Note: the PDK is modified. The flow below ran on ASAP7 with modified .lib files, in which the cells' delays, pin capacitances and power were randomly rescaled. The results are therefore not those of the original ASAP7. The other PDK files (.lef, .gds, wire RC) are unchanged.

$ cat src/rtl/rst_seq_pkg.sv
// -----------------------------------------------------------------------------
// rst_seq_pkg
// Shared types and constants for the reset sequencer:
//   seq_state_e  - sequencer FSM states
//   DEF_*        - default timing / sizing constants
//   ERR_STAGE_W  - fixed width of the err_stage report
//   idx_w()      - stage index width (never less than 1 bit)
// -----------------------------------------------------------------------------
package rst_seq_pkg;

    typedef enum logic [2:0] {
        STRETCH,
        RELEASE,
        WAIT_RDY,
        GAP,
        DONE
    } seq_state_e;

    localparam int DEF_NUM_STAGES  = 4;
    localparam int DEF_STRETCH_CYC = 16;
    localparam int DEF_GAP_CYC     = 8;
    localparam int DEF_ACK_TIMEOUT = 255;
    localparam int DEF_CNT_W       = 8;

    localparam int ERR_STAGE_W     = 4;

    // $clog2(1) is 0, which would give a zero-width index register.
    function automatic int idx_w(input int n);
        return (n > 1) ? $clog2(n) : 1;
    endfunction

endpackage

$ cat src/rtl/rst_sequencer_if.sv
// -----------------------------------------------------------------------------
// rst_sequencer_if
// Bundles the sequencer's control and status signals.
//   sw_rst_req   - warm-reset request pulse (slave -> master)
//   stage_ready  - per-stage init-done (slave -> master)
//   stage_rst_n  - per-stage active-low resets (master -> slave)
//   all_ready    - every stage released, sequence complete
//   seq_busy     - sequence in progress
//   timeout_err  - sticky ready-timeout flag
//   err_stage    - index of the most recent timed-out stage
// master = the sequencer, slave = the blocks / software side.
// -----------------------------------------------------------------------------
interface rst_sequencer_if #(
    parameter int NUM_STAGES = 4
);
    import rst_seq_pkg::*;

    logic                   sw_rst_req;
    logic [NUM_STAGES-1:0]  stage_ready;
    logic [NUM_STAGES-1:0]  stage_rst_n;
    logic                   all_ready;
    logic                   seq_busy;
    logic                   timeout_err;
    logic [ERR_STAGE_W-1:0] err_stage;

    modport master (
        input  sw_rst_req, stage_ready,
        output stage_rst_n, all_ready, seq_busy, timeout_err, err_stage
    );

    modport slave (
        output sw_rst_req, stage_ready,
        input  stage_rst_n, all_ready, seq_busy, timeout_err, err_stage
    );

endinterface

$ cat src/rtl/rst_seq_timer.sv
// -----------------------------------------------------------------------------
// rst_seq_timer
// Clearable up-counter with a terminal-count compare. One instance serves the
// stretch, gap and ready-timeout phases; the owner selects tc_val per phase.
//   clk, sync_rst_n - clock, asynchronous active-high reset
//   clr             - synchronous clear (wins over en)
//   en              - count enable
//   tc_val          - terminal-count value to compare against
//   cnt             - current count
//   tc              - cnt == tc_val
// -----------------------------------------------------------------------------
module rst_seq_timer #(
    parameter int CNT_W = 8
) (
    input  logic             clk,
    input  logic             sync_rst_n,
    input  logic             clr,
    input  logic             en,
    input  logic [CNT_W-1:0] tc_val,
    output logic [CNT_W-1:0] cnt,
    output logic             tc
);

    always_ff @(posedge clk or posedge sync_rst_n) begin
        if (sync_rst_n)  cnt <= '0;
        else if (clr)    cnt <= '0;
        else if (en)     cnt <= cnt + 1'b1;
    end

    // Exact compare: the owner clears on every phase entry, so no wrap case.
    assign tc = (cnt == tc_val);

endmodule

$ cat src/rtl/rst_sequencer.sv
// -----------------------------------------------------------------------------
// rst_sequencer
// Stretches the incoming synchronized reset, then releases NUM_STAGES block
// resets one at a time, waiting for each stage's ready (bounded by a timeout)
// plus a fixed gap before the next release. A warm-reset request reruns the
// whole sequence without clearing the error capture.
//   clk         - system clock
//   sync_rst_n  - asynchronous reset, active-high (despite the name)
//   bus         - rst_sequencer_if master: sw_rst_req/stage_ready in,
//                 stage_rst_n/all_ready/seq_busy/timeout_err/err_stage out
// -----------------------------------------------------------------------------
module rst_sequencer
    import rst_seq_pkg::*;
#(
    parameter int NUM_STAGES  = DEF_NUM_STAGES,
    parameter int STRETCH_CYC = DEF_STRETCH_CYC,
    parameter int GAP_CYC     = DEF_GAP_CYC,
    parameter int ACK_TIMEOUT = DEF_ACK_TIMEOUT,
    parameter int CNT_W       = DEF_CNT_W
) (
    input  logic              clk,
    input  logic              sync_rst_n,
    rst_sequencer_if.master   bus
);

    localparam int              IDX_W    = idx_w(NUM_STAGES);
    localparam logic [IDX_W-1:0] LAST_IDX = IDX_W'(NUM_STAGES - 1);

    seq_state_e             state, state_n;
    logic [IDX_W-1:0]       idx, idx_n;

    logic                   tmr_clr, tmr_en, tmr_tc;
    logic [CNT_W-1:0]       tmr_tc_val, tmr_cnt;

    logic                   rel_stage;   // release stage idx this edge
    logic                   to_hit;      // ready timeout this edge
    logic                   rdy_cur;

    logic [NUM_STAGES-1:0]  stage_rst_n_q;
    logic                   all_ready_q, seq_busy_q, timeout_err_q;
    logic [ERR_STAGE_W-1:0] err_stage_q;

    // Only the stage currently being waited on is looked at.
    assign rdy_cur = bus.stage_ready[idx];

    rst_seq_timer #(.CNT_W(CNT_W)) u_timer (
        .clk        (clk),
        .sync_rst_n (sync_rst_n),
        .clr        (tmr_clr),
        .en         (tmr_en),
        .tc_val     (tmr_tc_val),
        .cnt        (tmr_cnt),
        .tc         (tmr_tc)
    );

    always_comb begin
        tmr_tc_val = CNT_W'(STRETCH_CYC - 1);
        case (state)
            GAP:      tmr_tc_val = CNT_W'(GAP_CYC - 1);
            WAIT_RDY: tmr_tc_val = CNT_W'(ACK_TIMEOUT - 1);
            default:  tmr_tc_val = CNT_W'(STRETCH_CYC - 1);
        endcase
    end

    // FSM state and stage index registers
    always_ff @(posedge clk or posedge sync_rst_n) begin
        if (sync_rst_n) begin
            state <= STRETCH;
            idx   <= '0;
        end else begin
            state <= state_n;
            idx   <= idx_n;
        end
    end

    always_comb begin
        state_n   = state;
        idx_n     = idx;
        tmr_clr   = 1'b0;
        tmr_en    = 1'b0;
        rel_stage = 1'b0;
        to_hit    = 1'b0;
        if (bus.sw_rst_req) begin
            // Held request parks in STRETCH with the counter at zero.
            state_n = STRETCH;
            idx_n   = '0;
            tmr_clr = 1'b1;
        end else begin
            case (state)
                STRETCH: begin
                    if (tmr_tc) begin
                        state_n = RELEASE;
                        tmr_clr = 1'b1;
                    end else begin
                        tmr_en  = 1'b1;
                    end
                end
                RELEASE: begin
                    rel_stage = 1'b1;
                    tmr_clr   = 1'b1;
                    state_n   = WAIT_RDY;
                end
                WAIT_RDY: begin
                    // A timeout flags the error, then advances as if ready
                    // had arrived so a dead stage never stalls the sequence.
                    if (rdy_cur || tmr_tc) begin
                        to_hit  = !rdy_cur;
                        tmr_clr = 1'b1;
                        state_n = (idx == LAST_IDX) ? DONE : GAP;
                    end else begin
                        tmr_en  = 1'b1;
                    end
                end
                GAP: begin
                    if (tmr_tc) begin
                        idx_n   = idx + 1'b1;
                        state_n = RELEASE;
                        tmr_clr = 1'b1;
                    end else begin
                        tmr_en  = 1'b1;
                    end
                end
                DONE:    state_n = DONE;
                default: state_n = STRETCH;
            endcase
        end
    end

    // Output registers. Error capture is left alone by the warm reset.
    always_ff @(posedge clk or posedge sync_rst_n) begin
        if (sync_rst_n) begin
            stage_rst_n_q <= '0;
            all_ready_q   <= 1'b0;
            seq_busy_q    <= 1'b1;
            timeout_err_q <= 1'b0;
            err_stage_q   <= '0;
        end else if (bus.sw_rst_req) begin
            stage_rst_n_q <= '0;
            all_ready_q   <= 1'b0;
            seq_busy_q    <= 1'b1;
        end else begin
            if (rel_stage)
                stage_rst_n_q[idx] <= 1'b1;
            // Status trails DONE entry by one edge.
            all_ready_q <= (state == DONE);
            seq_busy_q  <= (state != DONE);
            if (to_hit) begin
                timeout_err_q <= 1'b1;
                err_stage_q   <= ERR_STAGE_W'(idx);
            end
        end
    end

    assign bus.stage_rst_n = stage_rst_n_q;
    assign bus.all_ready   = all_ready_q;
    assign bus.seq_busy    = seq_busy_q;
    assign bus.timeout_err = timeout_err_q;
    assign bus.err_stage   = err_stage_q;

endmodule

$ cat src/flat_wrapper.sv
// flat-port wrapper written by rule: the top's interface ports become plain ports
module rst_sequencer_flat import rst_seq_pkg::*;
#(
    parameter int NUM_STAGES  = DEF_NUM_STAGES,
    parameter int STRETCH_CYC = DEF_STRETCH_CYC,
    parameter int GAP_CYC     = DEF_GAP_CYC,
    parameter int ACK_TIMEOUT = DEF_ACK_TIMEOUT,
    parameter int CNT_W       = DEF_CNT_W
)
  (clk, sync_rst_n, bus_sw_rst_req, bus_stage_ready, bus_stage_rst_n, bus_all_ready, bus_seq_busy, bus_timeout_err, bus_err_stage);
  rst_sequencer_if #(.NUM_STAGES(NUM_STAGES)) bus_i ();
  input  logic clk;
  input  logic sync_rst_n;
  input wire logic [$bits(bus_i.sw_rst_req)-1:0] bus_sw_rst_req;
  input wire logic [$bits(bus_i.stage_ready)-1:0] bus_stage_ready;
  output wire logic [$bits(bus_i.stage_rst_n)-1:0] bus_stage_rst_n;
  output wire logic [$bits(bus_i.all_ready)-1:0] bus_all_ready;
  output wire logic [$bits(bus_i.seq_busy)-1:0] bus_seq_busy;
  output wire logic [$bits(bus_i.timeout_err)-1:0] bus_timeout_err;
  output wire logic [$bits(bus_i.err_stage)-1:0] bus_err_stage;
  assign bus_i.sw_rst_req = bus_sw_rst_req;
  assign bus_i.stage_ready = bus_stage_ready;
  assign bus_stage_rst_n = bus_i.stage_rst_n;
  assign bus_all_ready = bus_i.all_ready;
  assign bus_seq_busy = bus_i.seq_busy;
  assign bus_timeout_err = bus_i.timeout_err;
  assign bus_err_stage = bus_i.err_stage;
  rst_sequencer #(.NUM_STAGES(NUM_STAGES), .STRETCH_CYC(STRETCH_CYC), .GAP_CYC(GAP_CYC), .ACK_TIMEOUT(ACK_TIMEOUT), .CNT_W(CNT_W)) u_core (.clk(clk), .sync_rst_n(sync_rst_n), .bus(bus_i));
endmodule
$ cat config.mk
export PLATFORM = asap7
export DESIGN_NAME = rst_sequencer_flat
export DESIGN_NICKNAME = d
export VERILOG_FILES = /design/src/rtl/rst_seq_pkg.sv /design/src/rtl/rst_sequencer_if.sv /design/src/rtl/rst_seq_timer.sv /design/src/rtl/rst_sequencer.sv /design/src/flat_wrapper.sv
export SDC_FILE = /design/constraint.sdc
export NUM_CORES = 1
export LEC_CHECK = 0
export BUFFER_PORTS_ARGS = -buffer_cell BUFx2_ASAP7_75t_R
export CAP_MARGIN = 10
export CORE_UTILIZATION = 35
export CORNER = WC
export DETAILED_ROUTE_END_ITERATION = 16
export HOLD_SLACK_MARGIN = 5.0
export PLACE_DENSITY_LB_ADDON = 0.3
export SLEW_MARGIN = 20
export SYNTH_ARGS = -nofsm -noshare
export SYNTH_HDL_FRONTEND = slang
export SYNTH_SLANG_ARGS = --single-unit
export WC_NLDM_LIB_FILES = /design/modified/asap7sc7p5t_AO_RVT_SS_nldm_211120.lib /design/modified/asap7sc7p5t_INVBUF_RVT_SS_nldm_220122.lib /design/modified/asap7sc7p5t_OA_RVT_SS_nldm_211120.lib /design/modified/asap7sc7p5t_SIMPLE_RVT_SS_nldm_211120.lib /design/modified/asap7sc7p5t_SEQ_RVT_SS_nldm_220123.lib
$ cat constraint.sdc
# times in ps, capacitances in fF
create_clock -name clk -period 380 [get_ports clk]
set_clock_uncertainty 10 [all_clocks]
set_input_delay 38 -clock clk [delete_from_list [all_inputs] [get_ports clk]]
set_output_delay 38 -clock clk [all_outputs]
set_load 2 [all_outputs]
$ cat asap7_excerpts/config.mk
# From asap7/config.mk (excerpt)
# A value set with ?= is a default, which the design's own settings replace.
export DONT_USE_CELLS          = *x1p*_ASAP7* *xp*_ASAP7*
export DONT_USE_CELLS          += SDF* ICG*
export MIN_ROUTING_LAYER       ?= M2
export MIN_CLK_ROUTING_LAYER   ?= M4
export MAX_ROUTING_LAYER       ?= M7
$ cat asap7_excerpts/tech.lef
# From asap7/lef/asap7_tech_1x_201209.lef (excerpt)
LAYER M2
  TYPE ROUTING ;
  DIRECTION HORIZONTAL ;
  WIDTH 0.018 ;
  PITCH 0.045 0.036 ;
END M2
LAYER M3
  TYPE ROUTING ;
  DIRECTION VERTICAL ;
  PITCH 0.036 ;
  WIDTH 0.018 ;
END M3
LAYER M4
  TYPE ROUTING ;
  DIRECTION HORIZONTAL ;
  PITCH 0.048 ;
  WIDTH 0.024 ;
END M4
LAYER M5
  TYPE ROUTING ;
  DIRECTION VERTICAL ;
  PITCH 0.048 ;
  WIDTH 0.024 ;
END M5
LAYER M6
  TYPE ROUTING ;
  DIRECTION HORIZONTAL ;
  PITCH 0.064 ;
  WIDTH 0.032 ;
END M6
LAYER M7
  TYPE ROUTING ;
  DIRECTION VERTICAL ;
  PITCH 0.064 ;
  WIDTH 0.032 ;
  TYPE ROUTING ;
  DIRECTION VERTICAL ;
END M7
# From asap7/lef/asap7sc7p5t_28_R_1x_220121a.lef (excerpt)
SITE asap7sc7p5t
  CLASS CORE ;
  SIZE 0.054 BY 0.270 ;
END asap7sc7p5t
$ cat asap7_excerpts/setRC.tcl
# From asap7/setRC.tcl (excerpt)
# kohm/um and fF/um, for estimates until the routed wires are extracted.
set_layer_rc -layer M2 -resistance 4.62311E-02 -capacitance 1.84542E-01
set_layer_rc -layer M3 -resistance 3.63251E-02 -capacitance 1.53955E-01
set_layer_rc -layer M4 -resistance 2.03083E-02 -capacitance 1.89434E-01
set_layer_rc -layer M5 -resistance 1.93005E-02 -capacitance 1.71593E-01
set_layer_rc -layer M6 -resistance 1.18619E-02 -capacitance 1.76146E-01
set_layer_rc -layer M7 -resistance 1.25311E-02 -capacitance 1.47030E-01
set_wire_rc -signal -resistance 3.23151E-02 -capacitance 1.73323E-01
set_wire_rc -clock -resistance 5.13971E-02 -capacitance 1.44549E-01
$ cat asap7_excerpts/modified/cells.lib
/* modified .lib: these are not the original PDK's values */
/* Excerpt of the modified library that the flow read. Cells: for some kinds of gate, the type with
   the most instances after synthesis of the first run. It also covers part of the worst setup path
   after layout of the first run. Some of that path's arcs have their delay table, with only the
   index points near the path's slews and loads. Of an arc's conditions, only those that set its
   delay on the path are kept. Further tables are examples, with their first few index points only.
   Units and nominal conditions, the same in each file, are given once. Everything else is left out.
   */
/* /design/modified/asap7sc7p5t_AO_RVT_SS_nldm_211120.lib (modified) */
library (asap7sc7p5t_AO_RVT_SS_nldm_211120) {
  delay_model : table_lookup;
  capacitive_load_unit (1,ff);
  leakage_power_unit : "1pW";
  time_unit : "1ps";
  voltage_unit : "1V";
  input_threshold_pct_fall : 50;
  input_threshold_pct_rise : 50;
  nom_voltage : 0.63;
  output_threshold_pct_fall : 50;
  output_threshold_pct_rise : 50;
  slew_lower_threshold_pct_fall : 10;
  slew_lower_threshold_pct_rise : 10;
  slew_upper_threshold_pct_fall : 90;
  slew_upper_threshold_pct_rise : 90;
  lu_table_template (delay_template_7x7_x1) {
    variable_1 : input_net_transition;
    variable_2 : total_output_net_capacitance;
  }
  cell (AO21x1_ASAP7_75t_R) {
    area : 0.08748;
    leakage_power () {
      value : 1483.88;
    }
    pin (Y) {
      direction : output;
      function : "(A1 * A2) + (B)";
      timing () {
        related_pin : "A1";
        timing_sense : positive_unate;
        timing_type : combinational;
        cell_rise (delay_template_7x7_x1) {
          index_1 ("5, 10, 20");
          index_2 ("0.72, 1.44, 2.88");
          values ( \
            "18.1525, 22.0152, 29.1319", \
            "19.0814, 22.9464, 30.0621", \
            "20.8781, 24.7179, 31.8358" \
          );
        }
      }
    }
    pin (A1) {
      direction : input;
      capacitance : 0.44762;
      rise_capacitance : 0.44762;
      fall_capacitance : 0.441142;
    }
    pin (A2) {
      direction : input;
      capacitance : 0.459579;
      rise_capacitance : 0.459372;
      fall_capacitance : 0.459579;
    }
    pin (B) {
      direction : input;
      capacitance : 0.460353;
      rise_capacitance : 0.457047;
      fall_capacitance : 0.460353;
    }
  }
}
/* /design/modified/asap7sc7p5t_INVBUF_RVT_SS_nldm_220122.lib (modified) */
library (asap7sc7p5t_INVBUF_RVT_SS_nldm_211120) {
  lu_table_template (delay_template_7x7_x1) {
    variable_1 : input_net_transition;
    variable_2 : total_output_net_capacitance;
  }
  cell (BUFx2_ASAP7_75t_R) {
    area : 0.0729;
    leakage_power () {
      value : 1282.41;
    }
    pin (Y) {
      direction : output;
      function : "A";
      timing () {
        related_pin : "A";
        timing_sense : positive_unate;
        timing_type : combinational;
        cell_rise (delay_template_7x7_x1) {
          index_1 ("5, 10");
          index_2 ("1.44, 2.88, 5.76");
          values ( \
            "21.2342, 25.8432, 34.2479", \
            "22.8847, 27.5143, 35.8325" \
          );
        }
      }
    }
    pin (A) {
      direction : input;
      capacitance : 0.369745;
      rise_capacitance : 0.369745;
      fall_capacitance : 0.369654;
    }
  }
  cell (INVx1_ASAP7_75t_R) {
    area : 0.04374;
    leakage_power () {
      value : 671.8;
    }
    pin (Y) {
      direction : output;
      function : "!A";
      timing () {
        related_pin : "A";
        timing_sense : negative_unate;
        timing_type : combinational;
        cell_rise (delay_template_7x7_x1) {
          index_1 ("5, 10");
          index_2 ("0.72, 1.44");
          values ( \
            "10.2341, 15.062", \
            "12.0567, 16.9179" \
          );
        }
      }
    }
    pin (A) {
      direction : input;
      capacitance : 0.503526;
      rise_capacitance : 0.503526;
      fall_capacitance : 0.502957;
    }
  }
}
/* /design/modified/asap7sc7p5t_OA_RVT_SS_nldm_211120.lib (modified) */
library (asap7sc7p5t_OA_RVT_SS_nldm_211120) {
  lu_table_template (delay_template_7x7_x1) {
    variable_1 : input_net_transition;
    variable_2 : total_output_net_capacitance;
  }
  cell (OA21x2_ASAP7_75t_R) {
    area : 0.10206;
    leakage_power () {
      value : 2345.94;
    }
    pin (Y) {
      direction : output;
      function : "(A1 * B) + (A2 * B)";
      timing () {
        related_pin : "A1";
        timing_sense : positive_unate;
        timing_type : combinational;
        cell_rise (delay_template_7x7_x1) {
          index_1 ("5, 10");
          index_2 ("1.44, 2.88, 5.76");
          values ( \
            "20.8361, 24.8397, 31.8274", \
            "21.8926, 25.9016, 32.8916" \
          );
        }
      }
    }
    pin (A1) {
      direction : input;
      capacitance : 0.343713;
      rise_capacitance : 0.340582;
      fall_capacitance : 0.343713;
    }
    pin (A2) {
      direction : input;
      capacitance : 0.363759;
      rise_capacitance : 0.363759;
      fall_capacitance : 0.363237;
    }
    pin (B) {
      direction : input;
      capacitance : 0.356177;
      rise_capacitance : 0.356177;
      fall_capacitance : 0.352116;
    }
  }
}
/* /design/modified/asap7sc7p5t_SIMPLE_RVT_SS_nldm_211120.lib (modified) */
library (asap7sc7p5t_SIMPLE_RVT_SS_nldm_211120) {
  lu_table_template (delay_template_7x7_x1) {
    variable_1 : input_net_transition;
    variable_2 : total_output_net_capacitance;
  }
  power_lut_template (power_template_7x7_x1) {
    variable_1 : input_transition_time;
    variable_2 : total_output_net_capacitance;
  }
  cell (AND2x4_ASAP7_75t_R) {
    area : 0.1458;
    pin (Y) {
      direction : output;
      function : "(A * B)";
      timing () {
        related_pin : "B";
        timing_sense : positive_unate;
        timing_type : combinational;
        cell_rise (delay_template_7x7_x1) {
          index_1 ("10, 20, 40");
          index_2 ("2.88, 5.76, 11.52");
          values ( \
            "29.2221, 35.0126, 45.2719", \
            "32.6589, 38.4307, 48.6995", \
            "39.0046, 44.7651, 55.0236" \
          );
        }
      }
    }
    pin (A) {
      direction : input;
      capacitance : 0.628857;
      rise_capacitance : 0.628857;
      fall_capacitance : 0.615956;
    }
    pin (B) {
      direction : input;
      capacitance : 0.603816;
      rise_capacitance : 0.60346;
      fall_capacitance : 0.603816;
    }
  }
  cell (AND3x1_ASAP7_75t_R) {
    area : 0.08748;
    leakage_power () {
      value : 1206.24;
    }
    pin (Y) {
      direction : output;
      function : "(A * B * C)";
      internal_power () {
        related_pin : "C";
        rise_power (power_template_7x7_x1) {
          index_1 ("5, 10");
          index_2 ("0.72, 1.44, 2.88");
          values ( \
            "0.0969252, 0.100527, 0.10423", \
            "0.0946121, 0.0981338, 0.101834" \
          );
        }
      }
    }
    pin (A) {
      direction : input;
      capacitance : 0.362121;
      rise_capacitance : 0.36105;
      fall_capacitance : 0.362121;
    }
    pin (B) {
      direction : input;
      capacitance : 0.337348;
      rise_capacitance : 0.337348;
      fall_capacitance : 0.331309;
    }
    pin (C) {
      direction : input;
      capacitance : 0.336826;
      rise_capacitance : 0.336826;
      fall_capacitance : 0.329621;
    }
  }
  cell (NAND2x1_ASAP7_75t_R) {
    area : 0.08748;
    leakage_power () {
      value : 999.502;
    }
    pin (Y) {
      direction : output;
      function : "(!A) + (!B)";
      timing () {
        related_pin : "A";
        timing_sense : negative_unate;
        timing_type : combinational;
        cell_rise (delay_template_7x7_x1) {
          index_1 ("5, 10");
          index_2 ("0.72, 1.44, 2.88");
          values ( \
            "17.5116, 23.0643, 33.9357", \
            "19.4351, 25.0355, 35.952" \
          );
        }
      }
      internal_power () {
        related_pin : "B";
        rise_power (power_template_7x7_x1) {
          index_1 ("5, 10");
          index_2 ("0.72, 1.44, 2.88");
          values ( \
            "0.176511, 0.182032, 0.186048", \
            "0.169261, 0.176174, 0.180962" \
          );
        }
      }
    }
    pin (A) {
      direction : input;
      capacitance : 0.897152;
      rise_capacitance : 0.897152;
      fall_capacitance : 0.865647;
    }
    pin (B) {
      direction : input;
      capacitance : 0.896711;
      rise_capacitance : 0.896621;
      fall_capacitance : 0.896711;
    }
  }
  cell (NOR2x1_ASAP7_75t_R) {
    area : 0.08748;
    leakage_power () {
      value : 1920.59;
    }
    pin (Y) {
      direction : output;
      function : "(!A * !B)";
      timing () {
        related_pin : "A";
        timing_sense : negative_unate;
        timing_type : combinational;
        cell_rise (delay_template_7x7_x1) {
          index_1 ("5, 10");
          index_2 ("0.72, 1.44");
          values ( \
            "16.1759, 21.57", \
            "18.0691, 23.5032" \
          );
        }
      }
    }
    pin (A) {
      direction : input;
      capacitance : 0.874391;
      rise_capacitance : 0.849176;
      fall_capacitance : 0.874391;
    }
    pin (B) {
      direction : input;
      capacitance : 0.888758;
      rise_capacitance : 0.888758;
      fall_capacitance : 0.887156;
    }
  }
  cell (OR2x2_ASAP7_75t_R) {
    area : 0.08748;
    pin (Y) {
      direction : output;
      function : "(A) + (B)";
      timing () {
        related_pin : "B";
        timing_sense : positive_unate;
        timing_type : combinational;
        cell_fall (delay_template_7x7_x1) {
          index_1 ("20, 40");
          index_2 ("1.44, 2.88");
          values ( \
            "32.1998, 36.5442", \
            "37.38, 41.6902" \
          );
        }
      }
    }
    pin (A) {
      direction : input;
      capacitance : 0.331124;
      rise_capacitance : 0.32525;
      fall_capacitance : 0.331124;
    }
    pin (B) {
      direction : input;
      capacitance : 0.340775;
      rise_capacitance : 0.340775;
      fall_capacitance : 0.34007;
    }
  }
  cell (OR3x1_ASAP7_75t_R) {
    area : 0.08748;
    leakage_power () {
      value : 1622.35;
    }
    pin (Y) {
      direction : output;
      function : "(A) + (B) + (C)";
    }
    pin (A) {
      direction : input;
      capacitance : 0.384425;
      rise_capacitance : 0.384425;
      fall_capacitance : 0.383907;
    }
    pin (B) {
      direction : input;
      capacitance : 0.357632;
      rise_capacitance : 0.353016;
      fall_capacitance : 0.357632;
    }
    pin (C) {
      direction : input;
      capacitance : 0.357997;
      rise_capacitance : 0.351743;
      fall_capacitance : 0.357997;
    }
  }
  cell (TIEHIx1_ASAP7_75t_R) {
    area : 0.04374;
    leakage_power () {
      value : 0.756108;
    }
    pin (H) {
      direction : output;
      function : "1";
    }
  }
  cell (XOR2x2_ASAP7_75t_R) {
    area : 0.16038;
    leakage_power () {
      value : 2764.89;
    }
    pin (Y) {
      direction : output;
      function : "(A * !B) + (!A * B)";
      timing () {
        related_pin : "B";
        timing_sense : negative_unate;
        timing_type : combinational;
        when : "A";
        cell_rise (delay_template_7x7_x1) {
          index_1 ("5, 10, 20");
          index_2 ("1.44, 2.88, 5.76");
          values ( \
            "49.4912, 55.6431, 66.2637", \
            "51.2547, 57.4121, 68.0302", \
            "54.8905, 61.053, 71.6617" \
          );
        }
      }
    }
    pin (A) {
      direction : input;
      capacitance : 0.610024;
      rise_capacitance : 0.564125;
      fall_capacitance : 0.610024;
    }
    pin (B) {
      direction : input;
      capacitance : 0.648832;
      rise_capacitance : 0.648832;
      fall_capacitance : 0.643069;
    }
  }
}
/* /design/modified/asap7sc7p5t_SEQ_RVT_SS_nldm_220123.lib (modified) */
library (asap7sc7p5t_SEQ_RVT_SS_nldm_220123) {
  lu_table_template (delay_template_7x7) {
    variable_1 : input_net_transition;
    variable_2 : total_output_net_capacitance;
  }
  power_lut_template (passive_power_template_7x1) {
    variable_1 : input_transition_time;
  }
  cell (DFFASRHQNx1_ASAP7_75t_R) {
    area : 0.37908;
    leakage_power () {
      value : 3443.78;
    }
    pin (QN) {
      direction : output;
      function : "IQN";
      timing () {
        related_pin : "CLK";
        timing_sense : non_unate;
        timing_type : rising_edge;
        cell_fall (delay_template_7x7) {
          index_1 ("20, 40, 80");
          index_2 ("1.44, 2.88");
          values ( \
            "82.8498, 95.2067", \
            "88.8566, 101.222", \
            "98.4718, 110.838" \
          );
        }
      }
    }
    pin (CLK) {
      direction : input;
      capacitance : 0.303787;
      rise_capacitance : 0.303787;
      fall_capacitance : 0.303377;
      internal_power () {
        when : "(!D * !RESETN * !SETN * !QN)";
        rise_power (passive_power_template_7x1) {
          index_1 ("5, 10, 20");
          values ( \
            "0.154956, 0.153808, 0.15199" \
          );
        }
      }
    }
    pin (D) {
      direction : input;
      capacitance : 0.369468;
      rise_capacitance : 0.369468;
      fall_capacitance : 0.365185;
    }
    pin (RESETN) {
      direction : input;
      capacitance : 0.492817;
      rise_capacitance : 0.492817;
      fall_capacitance : 0.490746;
    }
    pin (SETN) {
      direction : input;
      capacitance : 0.718487;
      rise_capacitance : 0.718487;
      fall_capacitance : 0.71813;
    }
    ff (IQN,IQNN) {
      clear : "!SETN";
      clocked_on : "CLK";
      next_state : "!D";
      preset : "!RESETN";
    }
  }
}
Results with the modified .lib:
== Cells and area after synthesis of the first run, for the excerpt's cell types ==
Instances and area
  DFFASRHQNx1: count 22, total area 8.340 µm²
  INVx1: count 18, total area 0.787 µm²
  AND3x1: count 14, total area 1.225 µm²
  NAND2x1: count 12, total area 1.050 µm²
  OR3x1: count 12, total area 1.050 µm²
  BUFx2: count 9, total area 0.656 µm²
  OA21x2: count 7, total area 0.714 µm²
  OR2x2: count 4, total area 0.350 µm²
  AO21x1: count 3, total area 0.262 µm²
  NOR2x1: count 3, total area 0.262 µm²
  XOR2x2: count 2, total area 0.321 µm²
  AND2x4: count 1, total area 0.146 µm²
  TIEHIx1: count 1, total area 0.044 µm²
  other types (16): count 38, total area 4.053 µm²
  all cells: count 146, total area 19.260 µm²

== Cell delays on the worst setup path of the routed design of the first run ==
With extracted wires. A load is pins plus wire; the timer also models wire resistance, so a delay can differ from the table's value at that load.
Launch
  path type: register -> register
  launch clock arrival: 55.7 ps
Arc by arc
  DFFASRHQNx1: arc CLK -> QN, transitions rise -> fall, input wire delay 0.0 ps, input slew 41.3 ps, load capacitance 2.13 fF, arc delay 94.9 ps
  OR3x1: arc C -> Y, transitions fall -> fall, input wire delay 0.2 ps, input slew 46.2 ps, load capacitance 1.08 fF, arc delay 44.5 ps
  OR3x1: arc B -> Y, transitions fall -> fall, input wire delay 0.0 ps, input slew 18.8 ps, load capacitance 2.31 fF, arc delay 46.7 ps
  OR2x2: arc B -> Y, transitions fall -> fall, input wire delay 0.1 ps, input slew 29.9 ps, load capacitance 1.86 fF, arc delay 36.0 ps
  OR3x1: arc C -> Y, transitions fall -> fall, input wire delay 0.1 ps, input slew 16.9 ps, load capacitance 1.08 fF, arc delay 40.2 ps
  XOR2x2: arc B -> Y, transitions fall -> rise, input wire delay 0.1 ps, input slew 19.0 ps, load capacitance 0.65 fF, arc delay 51.1 ps
  AND2x4: arc B -> Y, transitions rise -> rise, input wire delay 0.0 ps, input slew 14.8 ps, load capacitance 0.50 fF, arc delay 26.1 ps
End of the path
  arrival time: 395.8 ps
  data required time: 405.5 ps
  setup slack: 9.7 ps

Results with the modified .lib:
==> impl_results.md, run 1 <==
- Nets: 188
- Top cells by area, synth: DFFASRHQNx1 43%, AND3x1 6.4%, NAND2x1 5.5%
- Post-route minimum period: 370 ps
- CP top delay family: simple AND/OR/NAND/NOR gates
- Root Buffer: BUFx2
- Worst hold-check path type: in2reg
- Crit path max fanout: 4
- Launch point of the worst reg-to-reg path: u_core.u_timer.cnt[3]$_DFFE_PP0P_
- Largest net degree at the start of global routing: 23
- Number of H-tree levels: 1
- Drt drc: 0
- Count of clock tree sinks: 22
- Min-delay src: bus_sw_rst_req
- Post-synth top area share: 43.3%
- Area leader, netlist: DFFASRHQNx1
- Reg2reg setup slack: between 9 and 10 ps
- Slew Limit Fails: 0
- Die extent in x: roughly 9.4 um
- Vias post-DR: 1305
- Full die area: 88.7 um2
- Fin cells: 234
- Status: completed
- Count leader, synth: DFFASRHQNx1
- Final setup viols: 0
- Syn Inst Count: about 150
- Crit path DAT: 396 ps
- Internal power: 0.0000620 W
- Worst Path Required: 406 ps
- Top Ports: 18
- Actual slew at the worst max-slew pin: 81.8 ps
- Core area: 53.5 um2
- Fraction of power consumed by combinational cells: roughly 47%
- Power per cell area: 4340 nW/um2
- Via density: 5.58
- Async set-reset flop share out of synthesis: 100%
- Slowest CP cell: DFFASRHQNx1
- Yosys reg bits: 22
- Area Overhead vs Synth: 19.9%
- # diodes: 0
- Fillers: 271
- Worst skew pair latency: ~56 ps
- Share of cells above drive strength 1: 32.2%
- VDD IR max: 0.00121 V
- Crit-path max cell delay: around 95 ps
- Post-Synthesis Cell Area: ~19 um2
- Cell Chain, Critical Path: OR3x1 > OR3x1 > OR2x2 > OR3x1 > XOR2x2 > AND2x4
- Register area share after synthesis: 43.3%
- Footprint of the multi-input gates: 7.96 um2
- Crit. Startpoint: u_core.u_timer.cnt[3]$_DFFE_PP0P_
- P_sw: around 0.000038 W
- Crit path launch type: register
- Initial DRC Count: 18
- Netlist cell types: 29
- Fmax achieved: 2700 MHz
- WP buf/inv: 0
- Classification of the worst setup path: reg2reg
- Vias in the first global route: 1215
- Wire per inst: 1.41 um
- Clock transition at path regs: 43 ps
- Dpl cells: 223
- Avg Inst Size Synth: 0.132 um2
- Hold EP: u_core.bus.stage_rst_n[2]$_DFFE_PP0P_
- Die height: 9.42 um
- Ys flop type: DFFASRHQNx1
- Setup TNS: 0 ps
- Final wirelength: 329 um
- CP Capture Type: register
- Leakage power: 224 nW
- First-pass GRT wire length: 548 um
- Depth of the worst register-to-register path: 6
- DP Wirelength: ~250 um
- FF+latch area: around 8.3 um2
- Starting Density: 36.0%
- Max_cap viols: 0
- Warnings, synthesis: 1
- Power share of the clock group: 19.0%
- Final Hold Vio Count: 0
- Total GRT Usage: 4.76%
- Hold path cells: 4
- Std cell rows: 27
- Fin crit share: between 90% and 100%
- FF-to-FF End: u_core.u_timer.cnt[7]$_DFFE_PP0P_
- Switching part of the total: 38.0%
- CTS buffer count: 3
- Top cell by count, worst path: OR3x1
- Relative slew slack: 74.4%
- Initial DRT Pass Iterations: 2
- Gr ovfl total: 0
- Final Wtd Congestion: 0.517
- Cts repair resizes: 0
- Routed Antenna Nets: 0
- Post-synth top cells: 22 x DFFASRHQNx1, 18 x INVx1, 14 x AND3x1
- Share of power burned in registers: 34.3%
- RSZ-0062 raised after global routing: no
- CTS tree: done
- I/O Buffers: 15
- Max Root-Sink Buffers: 2
-- metal layers --
metal | global-route usage (%) | vias up | routed length, um
M1 | - | 503 | -
M2 | 10.7 | 738 | 134
M3 | 9.63 | 52 | 166
M4 | 1.44 | 12 | 21
M5 | 1.31 | 0 | 7
M6 | 0 | 0 | 0
M7 | 0 | - | 0
-- stage by stage --
| stage | instance area, um2 | setup slack, ps | utilization (%) | power [W] | hold WS [ps] |
|---|---|---|---|---|---|
| floorplan | 20.2 | 20.9 | - | 0.0000718 | 38.0 |
| global placement | 22.0 | 13.1 | 41.1 | 0.0000778 | 57.5 |
| finish | 23.1 | 9.66 | 43.1 | 0.000100 | 17.7 |
| CTS | 22.4 | 8.42 | 41.8 | 0.0000985 | 15.0 |
| global route | 23.1 | 1.34 | 43.1 | 0.000106 | 13.2 |
| detailed placement | 22.0 | 11.0 | 41.1 | 0.0000785 | 57.2 |
-- worst max path at each step --
| stage | end | depth (start not counted) |
|---|---|---|
| 2_1_floorplan | u_core.u_timer.cnt[1]$_DFFE_PP0P_ | 7 |
| 3_3_place_gp | u_core.u_timer.cnt[7]$_DFFE_PP0P_ | 6 |
| 3_5_place_dp | u_core.u_timer.cnt[7]$_DFFE_PP0P_ | 6 |
| 4_1_cts | u_core.u_timer.cnt[7]$_DFFE_PP0P_ | 6 |
| 5_1_grt | u_core.u_timer.cnt[7]$_DFFE_PP0P_ | 6 |
| 6_report | u_core.u_timer.cnt[7]$_DFFE_PP0P_ | 6 |
-- sequential cells by signal, indices dropped and copies added, names as in the netlist --
| name | count |
|---|---|
| u_core.idx | 2 |
| u_core.u_timer.cnt | 8 |
| u_core.bus.err_stage | 2 |
| u_core.bus.seq_busy | 1 |
| u_core.state | 3 |
| u_core.bus.stage_rst_n | 4 |
| u_core.bus.all_ready | 1 |
| u_core.bus.timeout_err | 1 |
-- layout by cell type (no fill, tap or decap), drive strengths merged, types with 4 or more instances in the layout --
| cell | instances |
|---|---|
| BUF | 32 |
| DFFASRHQN | 22 |
| TIEHI | 22 |
| INV | 22 |
| AND3 | 14 |
| NAND2 | 12 |
| OR3 | 12 |
| OA21 | 7 |
| OR4 | 5 |
| NOR2 | 5 |
| OR2 | 4 |
-- power by group through the flow --
stage | Sequential (W) | Clock (W) | Combinational (W)
detailed placement | 0.0000357 | 0 | 0.0000428
global placement | 0.0000353 | 0 | 0.0000424
floorplan | 0.0000344 | 0 | 0.0000375
CTS | 0.0000348 | 0.0000204 | 0.0000433
global route | 0.0000349 | 0.0000224 | 0.0000492
finish | 0.0000344 | 0.0000191 | 0.0000468
-- worst register-to-register path, stage by stage (launching register included) --
cell         delay [ps]
DFFASRHQNx1          95
OR3x1                45
OR3x1                47
OR2x2                36
OR3x1                40
XOR2x2               51
AND2x4               26
-- timing repair --
item                                    CTS  global route
hold endpoints to repair                  2             5
endpoints found under the setup margin    0             1
hold buffers                              1             2
setup buffers                             0             2
-- kinds of logic after synthesis --
logic type                Yosys count  share of synthesized area, %
buffers and inverters              42                          14.9
other                               2                         0.454
AOI/OAI and AO/OA                  17                          9.31
and+or+nand+nor                    60                          29.4
DFF                                22                          43.3
xor gates and xnor gates            3                          2.57
-- cell type report --
| class | count | share of cell area (%) |
|---|---|---|
| clock inverter | 1 | 0.316 |
| inverter | 21 | 4.17 |
| clock buffer | 3 | 0.947 |
| multi-input combinational | 80 | 34.5 |
| sequential | 22 | 36.1 |
| tap | 54 | 6.82 |
| tie | 24 | 4.55 |
| timing repair buffer | 29 | 12.6 |
(Power assumes the default switching activity.)
==> run 2: changes to the inputs <==
- RECOVER_POWER: not set -> 50
Results with the modified .lib:
==> impl_results.md, run 2 (synthesized netlist as in run 1, its figures left out) <==
- Status: completed
- Power per cell area: 4360 nW/um2
- I/O Buffers: 15
- Setup ws final: 9.66 ps
- Starting Density: 36.0%
- Crit. Startpoint: u_core.u_timer.cnt[3]$_DFFE_PP0P_
- Crit path DAT: 396 ps
- Final Hold Vio Count: 0
- Hold path cells: 4
- CP Capture Type: register
- Relative slew slack: between 70% and 80%
- Root Buffer: BUFx2
- Crit path max fanout: 4
- CTS buffer count: 3
- Crit-path max cell delay: 95 ps
- Worst hold-check path type: in2reg
- Clock transition at path regs: between 40 and 50 ps
- Largest net degree at the start of global routing: 23
- Cell Chain, Critical Path: OR3x1 > OR3x1 > OR2x2 > OR3x1 > XOR2x2 > AND2x4
- Top Ports: 18
- Commonest non-fill, non-tap cell in the layout: BUFx2
- Fin crit share: 97.5%
- Final setup viols: 0
- Share of power burned in registers: 34.4%
- Area Overhead vs Synth: 19.2%
- First-pass GRT wire length: 548 um
- Setup TNS: 0 ps
- Switching part of the total: 38.1%
- Reg2reg setup slack: 10 ps
- Max Root-Sink Buffers: 2
- CP endpoint: u_core.u_timer.cnt[7]$_DFFE_PP0P_
- Top cell by count, worst path: OR3x1
- Fraction of power consumed by combinational cells: 46.5%
- Count of clock tree sinks: 22
- DP Wirelength: between 200 and 250 um
- Pre-CTS setup slack: 11.0 ps
- Die height: around 9.4 um
- Gr ovfl total: 0
- Largest register FFs: 8
- Leakage power: 221 nW
- Nets: 188
- Share of cells above drive strength 1: 32.2%
- Depth of the worst register-to-register path: 6
- Wire per inst: approximately 1.4 um
- Core area: 53.5 um2
- Classification of the worst setup path: reg2reg
- Final Wtd Congestion: approximately 0.52
- CTS tree: done
- P_sw: 0.0000381 W
- Slew Limit Fails: 0
- Initial DRC Count: 18
- Drt drc: 0
- Actual slew at the worst max-slew pin: around 80 ps
- Routed Antenna Nets: 0
- Power share of the clock group: 19.1%
- Via density: 5.58
- Post-route minimum period: around 370 ps
- Largest Register: u_core.u_timer.cnt
- Commonest non-fill, non-tap cells in the layout: 23 x BUFx2, 22 x DFFASRHQNx1, 22 x TIEHIx1
- RSZ-0062 raised after global routing: no
- Initial DRT Pass Iterations: 2
- Cts repair resizes: 0
- Crit path launch type: register
- Max_cap viols: 0
- Vias post-DR: 1305
- WP buf/inv: 0
- Std cell rows: 27
- Launch point of the worst reg-to-reg path: u_core.u_timer.cnt[3]$_DFFE_PP0P_
- Worst Path Required: 406 ps
- Die extent in x: ~9.4 um
- Vias in the first global route: 1215
- CP top delay family: simple AND/OR/NAND/NOR gates
- Final wirelength: 329 um
- CP Depth: 6
- # diodes: 0
- Total GRT Usage: approximately 4.8%
- Number of H-tree levels: 1
- Worst skew pair latency: 56 ps
- Fmax achieved: ~2700 MHz
- Slowest CP cell: DFFASRHQNx1
- FF-to-FF End: u_core.u_timer.cnt[7]$_DFFE_PP0P_
- Internal power: 0.0000617 W
- Full die area: between 80 and 90 um2
- VDD IR max: 0.00121 V
[run 2: cell count changes in the layout (fill, tap and decap cells not counted)]
cell	change
BUFx6f	-2
BUFx2	+2
[run 2: how the worst min path moves through the flow]
stage / from / end / slack, ps
2_1_floorplan: bus_sw_rst_req / u_core.bus.stage_rst_n[2]$_DFFE_PP0P_ / 38
3_3_place_gp: u_core.bus.stage_rst_n[2]$_DFFE_PP0P_ / u_core.bus.stage_rst_n[2]$_DFFE_PP0P_ / 57
3_5_place_dp: u_core.bus.stage_rst_n[2]$_DFFE_PP0P_ / u_core.bus.stage_rst_n[2]$_DFFE_PP0P_ / 57
4_1_cts: bus_sw_rst_req / u_core.bus.stage_rst_n[2]$_DFFE_PP0P_ / 15
5_1_grt: bus_sw_rst_req / u_core.bus.stage_rst_n[2]$_DFFE_PP0P_ / 13
6_report: bus_sw_rst_req / u_core.bus.stage_rst_n[2]$_DFFE_PP0P_ / 18
[run 2: tightest hold or removal path: stages]
cell and delay (ps):
BUFx2 16, BUFx2 25, BUFx6f 24, AOI21x1 8
[run 2: power by group through the flow]
stage	sequential [W]	combinational, W	clock (W)
6_report	0.0000344	0.0000465	0.0000191
5_1_grt	0.0000349	0.0000489	0.0000224
4_1_cts	0.0000348	0.0000433	0.0000204
3_5_place_dp	0.0000357	0.0000428	0
3_3_place_gp	0.0000353	0.0000424	0
2_1_floorplan	0.0000344	0.0000375	0
[run 2: layout make-up]
type / instances / area (um2)
Fill cell: 274 / 30.6
Sequential cell: 22 / 8.34
Multi-Input combinational cell: 80 / 7.96
Timing Repair Buffer: 29 / 2.77
Tap cell: 54 / 1.57
Tie cell: 24 / 1.05
Inverter: 21 / 0.962
Clock buffer: 3 / 0.219
Clock inverter: 1 / 0.0729
[run 2: metrics by stage]
step                      std cells  power (W)  cell area, um2  hold slack (ps)  utilization [%]
after global placement          223  0.0000778            22.0             57.5             41.1
after detailed placement        223  0.0000785            22.0             57.2             41.1
after global routing            234   0.000106            22.9             13.2             42.9
after CTS                       228  0.0000985            22.4             15.0             41.8
after floorplan                 168  0.0000718            20.2             38.0                -
final                           234   0.000100            22.9             17.7             42.9
[run 2: per-layer routing]
metal	global-route usage (%)	up-vias	wire length (um)
M7	0	-	0
M6	0	0	0
M5	1.31	0	7
M4	1.44	12	21
M3	9.63	52	166
M2	10.7	738	134
M1	-	503	-
[run 2: repair_timing]
item / in CTS / in global routing
hold buffers: 1 / 2
endpoints found under the hold margin: 2 / 5
setup buffers: 0 / 2
endpoints found under the setup margin: 0 / 1
